File: src/rtl/vector_fetch_unit_if.sv
// ---------------------------------------------------------------------------
// vector_fetch_unit_if
//   Bundles the vector fetch unit's memory read port and its program-counter
//   load port.
//   Memory side : addr_out, mem_rd (unit -> memory), data_in (memory -> unit).
//                 The memory returns data_in one cycle after the read strobe.
//   PC side     : PCL_out, PCH_out, pc_load (unit -> PC).
//   master modport : the fetch unit.
//   slave modport  : the memory / PC side.
// ---------------------------------------------------------------------------
interface vector_fetch_unit_if;
  logic [15:0] addr_out;
  logic        mem_rd;
  logic [7:0]  data_in;
  logic [7:0]  PCL_out;
  logic [7:0]  PCH_out;
  logic        pc_load;

  modport master (
    output addr_out, mem_rd, PCL_out, PCH_out, pc_load,
    input  data_in
  );

  modport slave (
    input  addr_out, mem_rd, PCL_out, PCH_out, pc_load,
    output data_in
  );
endinterface

File: src/rtl/vector_fetch_unit.sv
// ---------------------------------------------------------------------------
// vector_fetch_unit
//   Feeds the program counter. The unit reads the 16-bit reset, NMI or IRQ
//   vector from memory and hands it to the PC with a one-cycle load strobe.
//   At instruction boundaries it arbitrates between two interrupt sources:
//   NMI is edge-triggered and always wins, and IRQ is level-sensitive and
//   maskable. The core is stalled through busy for the whole fetch.
//
//   Ports:
//     clk            system clock, rising edge
//     reset          synchronous, active-high reset
//     nmi_n          NMI line, active low, falling-edge triggered
//     irq_n          IRQ line, active low, level sensitive
//     i_flag         interrupt-disable flag (1 = IRQ masked)
//     instr_boundary core is between instructions
//     bus            memory read port + PC load port (master side)
//     busy           fetch in progress or about to start; the core must stall
//     svc_kind       00 none, 01 reset, 10 nmi, 11 irq
// ---------------------------------------------------------------------------
module vector_fetch_unit #(
  parameter logic [15:0] NMI_VEC   = 16'hFFFA,
  parameter logic [15:0] RESET_VEC = 16'hFFFC,
  parameter logic [15:0] IRQ_VEC   = 16'hFFFE
) (
  input  logic                       clk,
  input  logic                       reset,
  input  logic                       nmi_n,
  input  logic                       irq_n,
  input  logic                       i_flag,
  input  logic                       instr_boundary,
  vector_fetch_unit_if.master        bus,
  output logic                       busy,
  output logic [1:0]                 svc_kind
);

  typedef enum logic [2:0] {
    S_START,
    S_LO,
    S_HI,
    S_DONE,
    S_IDLE
  } state_t;

  typedef enum logic [1:0] {
    SVC_NONE  = 2'b00,
    SVC_RESET = 2'b01,
    SVC_NMI   = 2'b10,
    SVC_IRQ   = 2'b11
  } svc_t;

  state_t      state, state_nxt;
  svc_t        svc_q, svc_nxt;
  logic        nmi_prev;
  logic        nmi_pending;
  logic        nmi_take;
  logic        nmi_fell;
  logic [7:0]  lo_reg;
  logic [15:0] vec;

  assign svc_kind = svc_q;
  assign nmi_fell = nmi_prev & ~nmi_n;

  // The vector address follows the service being handled. SVC_NONE only
  // occurs in S_IDLE, where no address is driven.
  always_comb begin
    unique case (svc_q)
      SVC_NMI: vec = NMI_VEC;
      SVC_IRQ: vec = IRQ_VEC;
      default: vec = RESET_VEC;
    endcase
  end

  // NOTE: state registers use non-blocking assignments so that every flop
  // samples the values from before this clock edge.
  always_ff @(posedge clk) begin
    if (reset) begin
      state       <= S_START;
      svc_q       <= SVC_RESET;
      nmi_pending <= 1'b0;
      nmi_prev    <= 1'b1;
      lo_reg      <= 8'h00;
    end else begin
      state    <= state_nxt;
      svc_q    <= svc_nxt;
      nmi_prev <= nmi_n;
      // A new falling edge in the cycle of acceptance must not be lost, so
      // setting takes priority over clearing.
      if (nmi_fell)
        nmi_pending <= 1'b1;
      else if (nmi_take)
        nmi_pending <= 1'b0;
      if (state == S_HI)
        lo_reg <= bus.data_in;
    end
  end

  // NOTE: every signal written here gets a default first, so no path through
  // the case statement can leave one unassigned and infer a latch.
  always_comb begin
    state_nxt    = state;
    svc_nxt      = svc_q;
    nmi_take     = 1'b0;
    busy         = (state != S_IDLE);
    bus.addr_out = 16'h0000;
    bus.mem_rd   = 1'b0;
    bus.PCL_out  = 8'h00;
    bus.PCH_out  = 8'h00;
    bus.pc_load  = 1'b0;

    unique case (state)
      S_START: begin
        state_nxt = S_LO;
      end
      S_LO: begin
        bus.addr_out = vec;
        bus.mem_rd   = 1'b1;
        state_nxt    = S_HI;
      end
      S_HI: begin
        bus.addr_out = vec + 16'd1;
        bus.mem_rd   = 1'b1;
        state_nxt    = S_DONE;
      end
      S_DONE: begin
        // The high byte arrives on data_in this cycle and goes straight to
        // the PC. The low byte was captured during S_HI.
        bus.PCL_out = lo_reg;
        bus.PCH_out = bus.data_in;
        bus.pc_load = 1'b1;
        svc_nxt     = SVC_NONE;
        state_nxt   = S_IDLE;
      end
      S_IDLE: begin
        if (instr_boundary) begin
          if (nmi_pending) begin
            svc_nxt   = SVC_NMI;
            nmi_take  = 1'b1;
            state_nxt = S_LO;
          end else if (!irq_n && !i_flag) begin
            svc_nxt   = SVC_IRQ;
            state_nxt = S_LO;
          end
        end
      end
      default: begin
        state_nxt = S_START;
      end
    endcase
  end

endmodule

File: src/flat_wrapper.sv
// flat-port wrapper written by rule: the top's interface ports become plain ports
module vector_fetch_unit_flat 
#(
  parameter logic [15:0] NMI_VEC   = 16'hFFFA,
  parameter logic [15:0] RESET_VEC = 16'hFFFC,
  parameter logic [15:0] IRQ_VEC   = 16'hFFFE
)
  (clk, reset, nmi_n, irq_n, i_flag, instr_boundary, busy, svc_kind, bus_addr_out, bus_mem_rd, bus_PCL_out, bus_PCH_out, bus_pc_load, bus_data_in);
  vector_fetch_unit_if bus_i ();
  input  logic clk;
  input  logic reset;
  input  logic nmi_n;
  input  logic irq_n;
  input  logic i_flag;
  input  logic instr_boundary;
  output logic busy;
  output logic [1:0] svc_kind;
  output wire logic [$bits(bus_i.addr_out)-1:0] bus_addr_out;
  output wire logic [$bits(bus_i.mem_rd)-1:0] bus_mem_rd;
  output wire logic [$bits(bus_i.PCL_out)-1:0] bus_PCL_out;
  output wire logic [$bits(bus_i.PCH_out)-1:0] bus_PCH_out;
  output wire logic [$bits(bus_i.pc_load)-1:0] bus_pc_load;
  input wire logic [$bits(bus_i.data_in)-1:0] bus_data_in;
  assign bus_addr_out = bus_i.addr_out;
  assign bus_mem_rd = bus_i.mem_rd;
  assign bus_PCL_out = bus_i.PCL_out;
  assign bus_PCH_out = bus_i.PCH_out;
  assign bus_pc_load = bus_i.pc_load;
  assign bus_i.data_in = bus_data_in;
  vector_fetch_unit #(.NMI_VEC(NMI_VEC), .RESET_VEC(RESET_VEC), .IRQ_VEC(IRQ_VEC)) u_core (.clk(clk), .reset(reset), .nmi_n(nmi_n), .irq_n(irq_n), .i_flag(i_flag), .instr_boundary(instr_boundary), .bus(bus_i), .busy(busy), .svc_kind(svc_kind));
endmodule
File: config.mk
export PLATFORM = ihp-sg13g2
export DESIGN_NAME = vector_fetch_unit_flat
export DESIGN_NICKNAME = d
export VERILOG_FILES = /design/src/rtl/vector_fetch_unit_if.sv /design/src/rtl/vector_fetch_unit.sv /design/src/flat_wrapper.sv
export SDC_FILE = /design/constraint.sdc
export NUM_CORES = 1
export LEC_CHECK = 0
export BUFFER_PORTS_ARGS = -buffer_cell sg13g2_buf_4
export CORE_ASPECT_RATIO = 1.25
export CORE_MARGIN = 20
export CORE_UTILIZATION = 30
export DETAILED_ROUTE_END_ITERATION = 6
export GPL_ROUTABILITY_DRIVEN = 0
export PLACE_DENSITY = 0.56
export SYNTH_ARGS = -nofsm -noshare
export SYNTH_HDL_FRONTEND = slang
export SYNTH_SLANG_ARGS = --single-unit
File: constraint.sdc
create_clock -name clk -period 1.3 [get_ports clk]
set_clock_uncertainty 0.15 [all_clocks]
set_input_delay 0.065 -clock clk [delete_from_list [all_inputs] [get_ports clk]]
set_output_delay 0.065 -clock clk [all_outputs]
set_load 0.005 [all_outputs]
# Word level (Yosys, flattened, before mapping)

Index checks and enable logic that the tools add are counted.

Register bits: 15
Bits of input ports: 14
Logic and storage cells: 45

Add/sub/neg operators: 1
Equality and inequality tests: 9
Muxes and demuxes: 19
Bitwise gates (word level): 2
Reduce and logical (&&, ||, !) cells: 9

Operator list:

| cell                | count |
|---|---|
| $pmux 16 s2         | 1 |
| $mux 8              | 2 |
| $pmux 3 s5          | 1 |
| $mux 3              | 3 |
| $mux 1              | 7 |
| $eq 3x2->1 const B  | 2 |
| $mux 2              | 3 |
| $pmux 3 s2          | 1 |
| $add 4x2->5 const B | 1 |
| $eq 2x2->1 const B  | 2 |
| $pmux 2 s2          | 1 |
| $reduce_bool 2->1   | 2 |
| $eq 3x1->1 const B  | 1 |
| $eq 3x3->1 const B  | 1 |
| $logic_not 3->1     | 1 |
| $ne 3x1->1 const B  | 1 |
| $ne 3x3->1 const B  | 1 |
| $reduce_and 3->1    | 1 |
| $logic_not 1->1     | 2 |
| $ne 2x2->1 const B  | 1 |
| $reduce_and 2->1    | 1 |
| $reduce_or 2->1     | 1 |
| $and 1x1->1         | 1 |
| $logic_and 1x1->1   | 1 |
| $not 1->1           | 1 |

# Logic depth before layout (Yosys ltp)

Gate-level depths: netlist of the first run.

Depth in word-level cells: 6
Gate-level depth with buffers: 6
Mapped depth without buffers: 5

# Worst setup path before layout of the first run

No wires, ideal clock.

Path kind: flip-flop to flip-flop
Start: reg u_core.state[1]
End: reg u_core.svc_q[1] (netlist: u_core.svc_kind[1])
Library setup time: 0.126 ns
Arrival time: 0.640 ns
Data required time: 1.024 ns
Path slack: 0.384 ns
Stages on the path, launching flop included: 6
Buffers on the path: 1
Period minus slack after synthesis: 0.916 ns
Path through: dfrbpq_1 -> nor2b_2 -> and2_1 -> buf_8 -> nand2b_1 -> a21oi_1

Longest elaborated chain between the ends: 3
Elaborated cells on any way between the ends: 7

RTL lines:

| element                                            | line                     | RTL |
|---|---|---|
| from (decl)                                        | vector_fetch_unit.sv:51  | `state_t state, state_nxt;` |
| from (signal assigned)                             | vector_fetch_unit.sv:83  | `state <= state_nxt;` |
| $eq 3x3->1 / $eq 3x2->1 (equally long branches)    | vector_fetch_unit.sv:110 | `unique case (state)` |
| $ne 3x1->1 (no line), or another cell as far along | -                        |  |
| $reduce_and 3->1 (no line)                         | -                        |  |
| to (signal assigned)                               | vector_fetch_unit.sv:84  | `svc_q <= svc_nxt;` |
| to (decl)                                          | vector_fetch_unit.sv:52  | `svc_t svc_q, svc_nxt;` |

Parallel ways exist; a longest one is shown, timed or not.
A chain may end at the register's enable or synchronous reset.

# Worst setup path in the final report of the first run

Start: reg u_core.state[1]
End: out bus_PCH_out[3]

Longest elaborated chain between the ends: 2

RTL lines:

| element    | line                     | RTL |
|---|---|---|
| $eq 3x2->1 | vector_fetch_unit.sv:110 |  |
| $mux 8     | vector_fetch_unit.sv:110 |  |
| to (decl)  | flat_wrapper.sv:21       | `output wire logic [$bits(bus_i.PCH_out)-1:0] bus_PCH_out;` |

No other way between the ends.

==> impl_metrics.prom, run 1 <==
# TYPE chip_impl_metric gauge
chip_impl_info{name="outcome",value="completed"} 1
chip_impl_metric{name="drtIter0Drc",unit=""} 26
chip_impl_metric{name="drv_fanout",unit=""} 0
chip_impl_info{name="tritoncts_clock_tree",value="built"} 1
chip_impl_metric{name="critPathArrivalTime",unit="ns"} 1.01
chip_impl_metric{name="vias_per_cell",unit=""} 4.520
chip_impl_metric{name="core_box_area",unit="mm²"} 0.004863
chip_impl_metric{name="via_count_of_the_first_global_routing_pass",unit=""} 881
chip_impl_metric{name="inserted_diodes",unit=""} 0
chip_impl_metric{name="number_of_buffers_created_by_cts",unit=""} 5
chip_impl_metric{name="worst-endpoint-required",unit="ns"} 1.09
chip_impl_metric{name="vias",unit=""} 809
chip_impl_metric{name="min_period_over_period",unit=""} 0.9414
chip_impl_metric{name="max_cap_viol_count",unit=""} 0
chip_impl_metric{name="netlist_area",unit="mm²"} 0.001579
chip_impl_metric{name="grt_pass1_wl",unit="µm"} 6040
chip_impl_info{name="r2r-start",value="u_core.state[1]"} 1
chip_impl_metric{name="cellLeakagePower",unit="µW"} 0.1647
chip_impl_metric{name="multi_input_area",unit="µm²"} 613.3
chip_impl_metric{name="synthesis.instances",unit=""} 108
chip_impl_metric{name="final_core_utilization",unit=""} 0.5235
chip_impl_metric{name="cts.htree.levels",unit=""} 2
chip_impl_metric{name="port-buffer-count",unit=""} 50
chip_impl_info{name="ys_flop_type",value="sg13g2_dfrbpq_1"} 1
chip_impl_metric{name="cellPowerDensity",unit="mW/mm²"} 486.8
chip_impl_info{name="critical_path.endpoint_type",value="output port"} 1
chip_impl_metric{name="path_clk_slew",unit="ns"} 0.04
chip_impl_metric{name="rows",unit=""} 20
chip_impl_metric{name="fillCellCount",unit=""} 289
chip_impl_metric{name="ir_drop",unit="mV"} 2.744
chip_impl_metric{name="worst_slack",unit="ns"} 0.07624
chip_impl_metric{name="synthesis.area_per_instance",unit="µm²"} 14.62
chip_impl_metric{name="clock_path_buffers",unit=""} 2
chip_impl_metric{name="place_hpwl",unit="µm"} 3272
chip_impl_metric{name="antenna_found_initial",unit=""} 0
chip_impl_info{name="hold_path.class",value="input port to register"} 1
chip_impl_metric{name="grt_start_max_net_pins",unit=""} 9
chip_impl_metric{name="remaining_drc_errors",unit=""} 0
chip_impl_metric{name="clkLatencyLatePin",unit="ns"} 0.18
chip_impl_metric{name="worst_slew_pin_slew",unit="ns"} 0.1601
chip_impl_metric{name="yosys_register_bits",unit=""} 15
chip_impl_metric{name="register_area",unit="µm²"} 734.8
chip_impl_metric{name="post_route_cells_drive_above_1_share",unit=""} 0.3520
chip_impl_metric{name="initial_utilization",unit=""} 0.3246
chip_impl_metric{name="synthDominantCellAreaShare",unit=""} 0.4655
chip_impl_info{name="timing.critical_path.from_type",value="register"} 1
chip_impl_metric{name="final_nets",unit=""} 194
chip_impl_info{name="most_frequently_used_cell_type_in_the_post_synthesis_netlist",value="sg13g2_and2_1"} 1
chip_impl_metric{name="groute.usage.overall",unit=""} 0.04714
chip_impl_metric{name="tns",unit="ns"} 0
chip_impl_metric{name="cts_sinks",unit=""} 15
chip_impl_metric{name="die_h",unit="µm"} 121.1
chip_impl_metric{name="number_of_endpoints_failing_setup_at_the_final_stage",unit=""} 0
chip_impl_metric{name="tapcell.inserted",unit=""} 0
chip_impl_metric{name="fmax",unit="MHz"} 817.2
chip_impl_metric{name="number_of_flip_flops_under_the_largest_register_name",unit=""} 8
chip_impl_info{name="synthDominantAreaCellType",value="sg13g2_dfrbpq_1"} 1
chip_impl_metric{name="detail_route.wirelength",unit="µm"} 4080
chip_impl_metric{name="synth_cell_types",unit=""} 21
chip_impl_metric{name="ys_warn_count",unit=""} 1
chip_impl_metric{name="synthToLayoutAreaGrowth",unit="%"} 61.26
chip_impl_info{name="clock_root_cell",value="sg13g2_buf_4"} 1
chip_impl_metric{name="route.detailed.wl_per_inst",unit="µm"} 22.79
chip_impl_info{name="netlist_top_cells_count",value="sg13g2_and2_1, sg13g2_nand2_1, sg13g2_dfrbpq_1"} 1
chip_impl_info{name="unrepaired_setup_endpoints_after_global_routing",value="no"} 1
chip_impl_metric{name="ant_nets",unit=""} 0
chip_impl_info{name="min_delay_src",value="instr_boundary"} 1
chip_impl_metric{name="die-width",unit="µm"} 104.9
chip_impl_metric{name="worst-path-max-fanout",unit=""} 8
chip_impl_info{name="setup.worst_path.start",value="u_core.state[1]"} 1
chip_impl_metric{name="detailedRoute.firstPassIterationCount",unit=""} 4
chip_impl_metric{name="gr_overflow_total",unit=""} 0
chip_impl_metric{name="die_area",unit="mm²"} 0.01270
chip_impl_info{name="setup_crit_path_kind",value="register to output port"} 1
chip_impl_metric{name="pre_cts_ws",unit="ns"} 0.1584
chip_impl_info{name="synthTopCellsByArea",value="sg13g2_dfrbpq_1, sg13g2_and2_1, sg13g2_nand2_1, sg13g2_buf_1, sg13g2_a21oi_1"} 1
chip_impl_metric{name="finalHoldViolations",unit=""} 0
chip_impl_metric{name="synth_sequential_area_ratio",unit=""} 0.4655
chip_impl_metric{name="timing.max_slew.rel_slack",unit=""} 0.9361
chip_impl_metric{name="finalCriticalPeriod",unit="ns"} 1.224
chip_impl_metric{name="timing.final.max_slew_violations",unit=""} 0
chip_impl_metric{name="top_ports",unit=""} 51
==> worst max-delay path, stage by stage, from the launching register on <==
cell and delay (ns):
sg13g2_dfrbpq_1 0.23, sg13g2_nor2b_2 0.15, sg13g2_and2_2 0.13, sg13g2_buf_4 0.11
sg13g2_and2_1 0.11, sg13g2_buf_4 0.10
==> kinds of logic (layout without fill, tap and decap cells) <==
| family | after synthesis | in the layout | synth area share |
|---|---|---|---|
| other | 1 | 15 | 0.004598 |
| and+or+nand+nor | 52 | 52 | 0.2747 |
| DFF | 15 | 15 | 0.4655 |
| buffers and inverters | 22 | 79 | 0.1425 |
| AOI/OAI and AO/OA | 17 | 17 | 0.1034 |
| xor gates and xnor gates | 1 | 1 | 0.009196 |
==> repair_timing <==
item | CTS | global route
endpoints found under the hold margin | 14 | 0
hold buffers | 10 | 0
gates resized for setup | 2 | 4
setup endpoints to repair | 19 | 19
setup buffers | 0 | 1
==> cell type report <==
| type | instances | area share |
|---|---|---|
| Timing Repair Buffer | 68 | 0.3792 |
| Sequential cell | 15 | 0.2887 |
| Multi-Input combinational cell | 70 | 0.2409 |
| Tie cell | 15 | 0.04277 |
| Clock buffer | 5 | 0.02851 |
| Inverter | 5 | 0.01782 |
| Clock inverter | 1 | 0.002138 |
==> per-layer routing <==
metal | vias to the layer above | GRT usage | wire (µm) | share of wire
Metal4 | 0 | 0 | 25 | 0.0061
Metal1 | 464 | - | - | -
Metal5 | - | 0 | 0 | 0
Metal3 | 7 | 0.05735 | 1475 | 0.36
Metal2 | 338 | 0.1441 | 2578 | 0.63
==> stage by stage <==
step,total power (µW),std cells,area (µm²),hold WS (ns)
after floorplan,805.0,122,1680,-0.03228
final,1239,179,2546,0.02027
after detailed placement,963.8,162,2275,0.07952
after CTS,1247,178,2520,0.01063
after global routing,1295,179,2546,0.03636
after global placement,957.9,162,2275,0.07908
==> power breakdown <==
part | switching, µW | total (µW) | internal (µW)
Combinational | 123 | 313 | 190
Sequential | 13.8 | 669 | 656
Clock | 114 | 257 | 143
==> final timing paths <==
kind,slack [ns],depth (start not counted),endpoint
hold / removal,0.02,4,u_core.state[0]
setup reg to reg,0.16,5,u_core.lo_reg[0]
hold reg to reg,0.15,2,u_core.lo_reg[6]
setup / recovery,0.08,5,bus_PCH_out[3]
==> cell usage in the layout, fill, tap and decap left out, drive strengths merged <==
cell,netlist,final
nor2b,4,4
a21oi,11,11
xor2,1,1
a22oi,1,1
dlygate4sd3,0,10
o21ai,3,3
tiehi,1,15
a21o,2,2
inv,5,6
dfrbpq,15,15
and2,19,19
nand3,1,1
buf,17,63
or2,2,2
nor2,6,6
nand2b,3,3
nand2,17,17
Note: power is estimated with default switching activity, not from simulation.
==> inputs of run 2 (changes only) <==
- CORE_ASPECT_RATIO: 1.25 -> not set
- CORE_UTILIZATION: 30 -> 40
- PLACE_DENSITY: 0.56 -> 0.71
==> impl_metrics.prom, run 2 (same netlist as run 1, synthesis figures left out) <==
# TYPE chip_impl_metric gauge
chip_impl_info{name="outcome",value="completed"} 1
chip_impl_metric{name="final_core_utilization",unit=""} 0.7118
chip_impl_metric{name="die_h",unit="µm"} 102.8
chip_impl_metric{name="cts_sinks",unit=""} 15
chip_impl_metric{name="final_nets",unit=""} 195
chip_impl_metric{name="post_route_cells_drive_above_1_share",unit=""} 0.3556
chip_impl_metric{name="fmax",unit="MHz"} 830.3
chip_impl_metric{name="tapcell.inserted",unit=""} 0
chip_impl_info{name="globalRoute.busiestLayer",value="Metal2"} 1
chip_impl_metric{name="detail_route.wirelength",unit="µm"} 3813
chip_impl_metric{name="die-width",unit="µm"} 102.8
chip_impl_metric{name="post_dp_cell_area",unit="mm²"} 0.002275
chip_impl_metric{name="clkLatencyLatePin",unit="ns"} 0.18
chip_impl_metric{name="place_hpwl",unit="µm"} 3091
chip_impl_metric{name="finalHoldViolations",unit=""} 0
chip_impl_metric{name="detailedRoute.firstPassIterationCount",unit=""} 4
chip_impl_metric{name="layout.cells.non_filler",unit=""} 180
chip_impl_metric{name="fillCellCount",unit=""} 187
chip_impl_metric{name="drtIter0Drc",unit=""} 22
chip_impl_metric{name="stdcell_area",unit="mm²"} 0.002518
chip_impl_metric{name="metal3_usage",unit=""} 0.07661
chip_impl_metric{name="number_of_buffers_created_by_cts",unit=""} 5
chip_impl_metric{name="metal4_usage",unit=""} 0
chip_impl_metric{name="ant_nets",unit=""} 0
chip_impl_metric{name="groute.usage.overall",unit=""} 0.05229
chip_impl_metric{name="drv_fanout",unit=""} 0
chip_impl_metric{name="worst_slew_pin_slew",unit="ns"} 0.1838
chip_impl_metric{name="metal2_length",unit="µm"} 2216
chip_impl_info{name="timing.critical_path.from_type",value="register"} 1
chip_impl_info{name="unrepaired_setup_endpoints_after_global_routing",value="no"} 1
chip_impl_metric{name="finalCriticalPeriod",unit="ns"} 1.204
chip_impl_metric{name="initial_utilization",unit=""} 0.4462
chip_impl_info{name="most-common-layout-cells",value="sg13g2_buf_4, sg13g2_and2_1, sg13g2_nand2_1"} 1
chip_impl_metric{name="worst-path-max-fanout",unit=""} 8
chip_impl_info{name="most_frequent_standard_cell_in_the_layout_excluding_fill_and_tap_cells",value="sg13g2_buf_4"} 1
chip_impl_metric{name="ir_drop",unit="mV"} 3.486
chip_impl_metric{name="gr-usage-metal2",unit=""} 0.1409
chip_impl_info{name="tritoncts_clock_tree",value="built"} 1
chip_impl_metric{name="cts.htree.levels",unit=""} 2
chip_impl_metric{name="rows",unit=""} 15
chip_impl_metric{name="number_of_flip_flops_under_the_largest_register_name",unit=""} 8
chip_impl_metric{name="number_of_endpoints_failing_setup_at_the_final_stage",unit=""} 0
chip_impl_metric{name="timing.max_slew.rel_slack",unit=""} 0.9267
chip_impl_metric{name="p_sw_frac",unit=""} 0.2085
chip_impl_metric{name="tns",unit="ns"} 0
chip_impl_metric{name="max_cap_viol_count",unit=""} 0
chip_impl_metric{name="synthToLayoutAreaGrowth",unit="%"} 59.54
chip_impl_metric{name="top_ports",unit=""} 51
chip_impl_metric{name="share_clk_of_total_power",unit=""} 0.161
chip_impl_metric{name="sequentialPowerShare",unit=""} 0.574
chip_impl_metric{name="timing.final.max_slew_violations",unit=""} 0
chip_impl_metric{name="cellLeakagePower",unit="µW"} 0.08306
chip_impl_metric{name="die_area",unit="mm²"} 0.01057
chip_impl_metric{name="critPathArrivalTime",unit="ns"} 0.99
chip_impl_metric{name="metal4WireLength",unit="µm"} 49
chip_impl_metric{name="clock_path_buffers",unit=""} 2
chip_impl_info{name="critical_path.endpoint_type",value="output port"} 1
chip_impl_metric{name="grt_pass1_wl",unit="µm"} 5875
chip_impl_metric{name="cell_internal_pwr",unit="µW"} 921.5
chip_impl_metric{name="vias_per_cell",unit=""} 4.611
chip_impl_metric{name="via_count_of_the_first_global_routing_pass",unit=""} 889
chip_impl_metric{name="placed_cell_count",unit=""} 162
chip_impl_metric{name="route.detailed.wl_per_inst",unit="µm"} 21.18
chip_impl_metric{name="remaining_drc_errors",unit=""} 0
chip_impl_metric{name="gr_overflow_total",unit=""} 0
chip_impl_metric{name="vias",unit=""} 830
chip_impl_metric{name="wl_metal3",unit="µm"} 1548
chip_impl_info{name="hold_path.class",value="input port to register"} 1
chip_impl_info{name="clock_root_cell",value="sg13g2_buf_2"} 1
chip_impl_metric{name="multi_input_area",unit="µm²"} 613.3
chip_impl_metric{name="antenna_found_initial",unit=""} 0
chip_impl_metric{name="core_box_area",unit="mm²"} 0.003538
chip_impl_metric{name="inserted_diodes",unit=""} 0
chip_impl_metric{name="min_period_over_period",unit=""} 0.9264
chip_impl_metric{name="switching_power",unit="µW"} 242.8
chip_impl_metric{name="cellPowerDensity",unit="mW/mm²"} 462.3
chip_impl_metric{name="worst-endpoint-required",unit="ns"} 1.09
chip_impl_metric{name="grt_start_max_net_pins",unit=""} 9
chip_impl_metric{name="register_area",unit="µm²"} 738.5
chip_impl_metric{name="path_clk_slew",unit="ns"} 0.06
chip_impl_info{name="setup_crit_path_kind",value="register to output port"} 1
chip_impl_metric{name="rrSetupSlack",unit="ns"} 0.17
chip_impl_metric{name="port-buffer-count",unit=""} 50
chip_impl_metric{name="power.combinational.fraction",unit=""} 0.265
run 2: cell types whose count changed in the layout (fill, tap and decap cells not counted):
cell,previous run,this run
sg13g2_dfrbpq_1,15,13
sg13g2_buf_4,57,51
sg13g2_buf_1,4,6
sg13g2_buf_2,2,7
sg13g2_inv_2,0,1
sg13g2_dfrbpq_2,0,2
sg13g2_inv_4,1,0
run 2: critical path, stage by stage (launching register included):
cell and delay (ns):
sg13g2_dfrbpq_2 0.22, sg13g2_nor2b_2 0.13, sg13g2_and2_2 0.14, sg13g2_buf_2 0.12
sg13g2_and2_1 0.11, sg13g2_buf_4 0.09
run 2: power by group through the flow:
stage / sequential [µW] / clock [µW] / combinational [µW]
3_3_place_gp: 674 / 0 / 279
4_1_cts: 667 / 191 / 308
5_1_grt: 670 / 213 / 334
3_5_place_dp: 676 / 0 / 284
6_report: 668 / 188 / 308
2_1_floorplan: 672 / 0 / 133
run 2: area by class of cell:
class	count	area share
repair buffers	69	0.3833
flip-flops and latches	15	0.2932
multi-input cells	70	0.2435
tie cells	15	0.04323
clock buffers	5	0.01801
inverters	5	0.01657
clock inverters	1	0.002161
run 2: worst paths after layout:
path / from / to / cells after the start
min reg2reg: u_core.lo_reg[3] / u_core.lo_reg[3] / 2
max reg2reg: u_core.state[1] / u_core.lo_reg[4] / 5
min: instr_boundary / u_core.state[0] / 4
max: u_core.state[1] / bus_PCH_out[4] / 5
run 2: through the flow:
stage,hold slack (ns),setup slack (ns),total power (µW)
2_1_floorplan,-0.03228,0.3845,805.0
3_3_place_gp,0.06791,0.1929,953.1
3_5_place_dp,0.07338,0.1540,959.9
4_1_cts,0.01002,0.01592,1166
5_1_grt,0.02363,0.0005420,1217
6_report,0.01607,0.09568,1164
run 2: timing repair:
action	4_1_cts	5_1_grt
endpoints found under the setup margin	19	19
resized for setup	3	3
setup buffers	0	2
hold endpoints to repair	12	0
hold buffers	10	0
run 2: metal layers:
metal	up-vias	part of all wire
Metal5	-	0
Metal4	0	0.013
Metal3	13	0.41
Metal2	350	0.58
Metal1	467	-
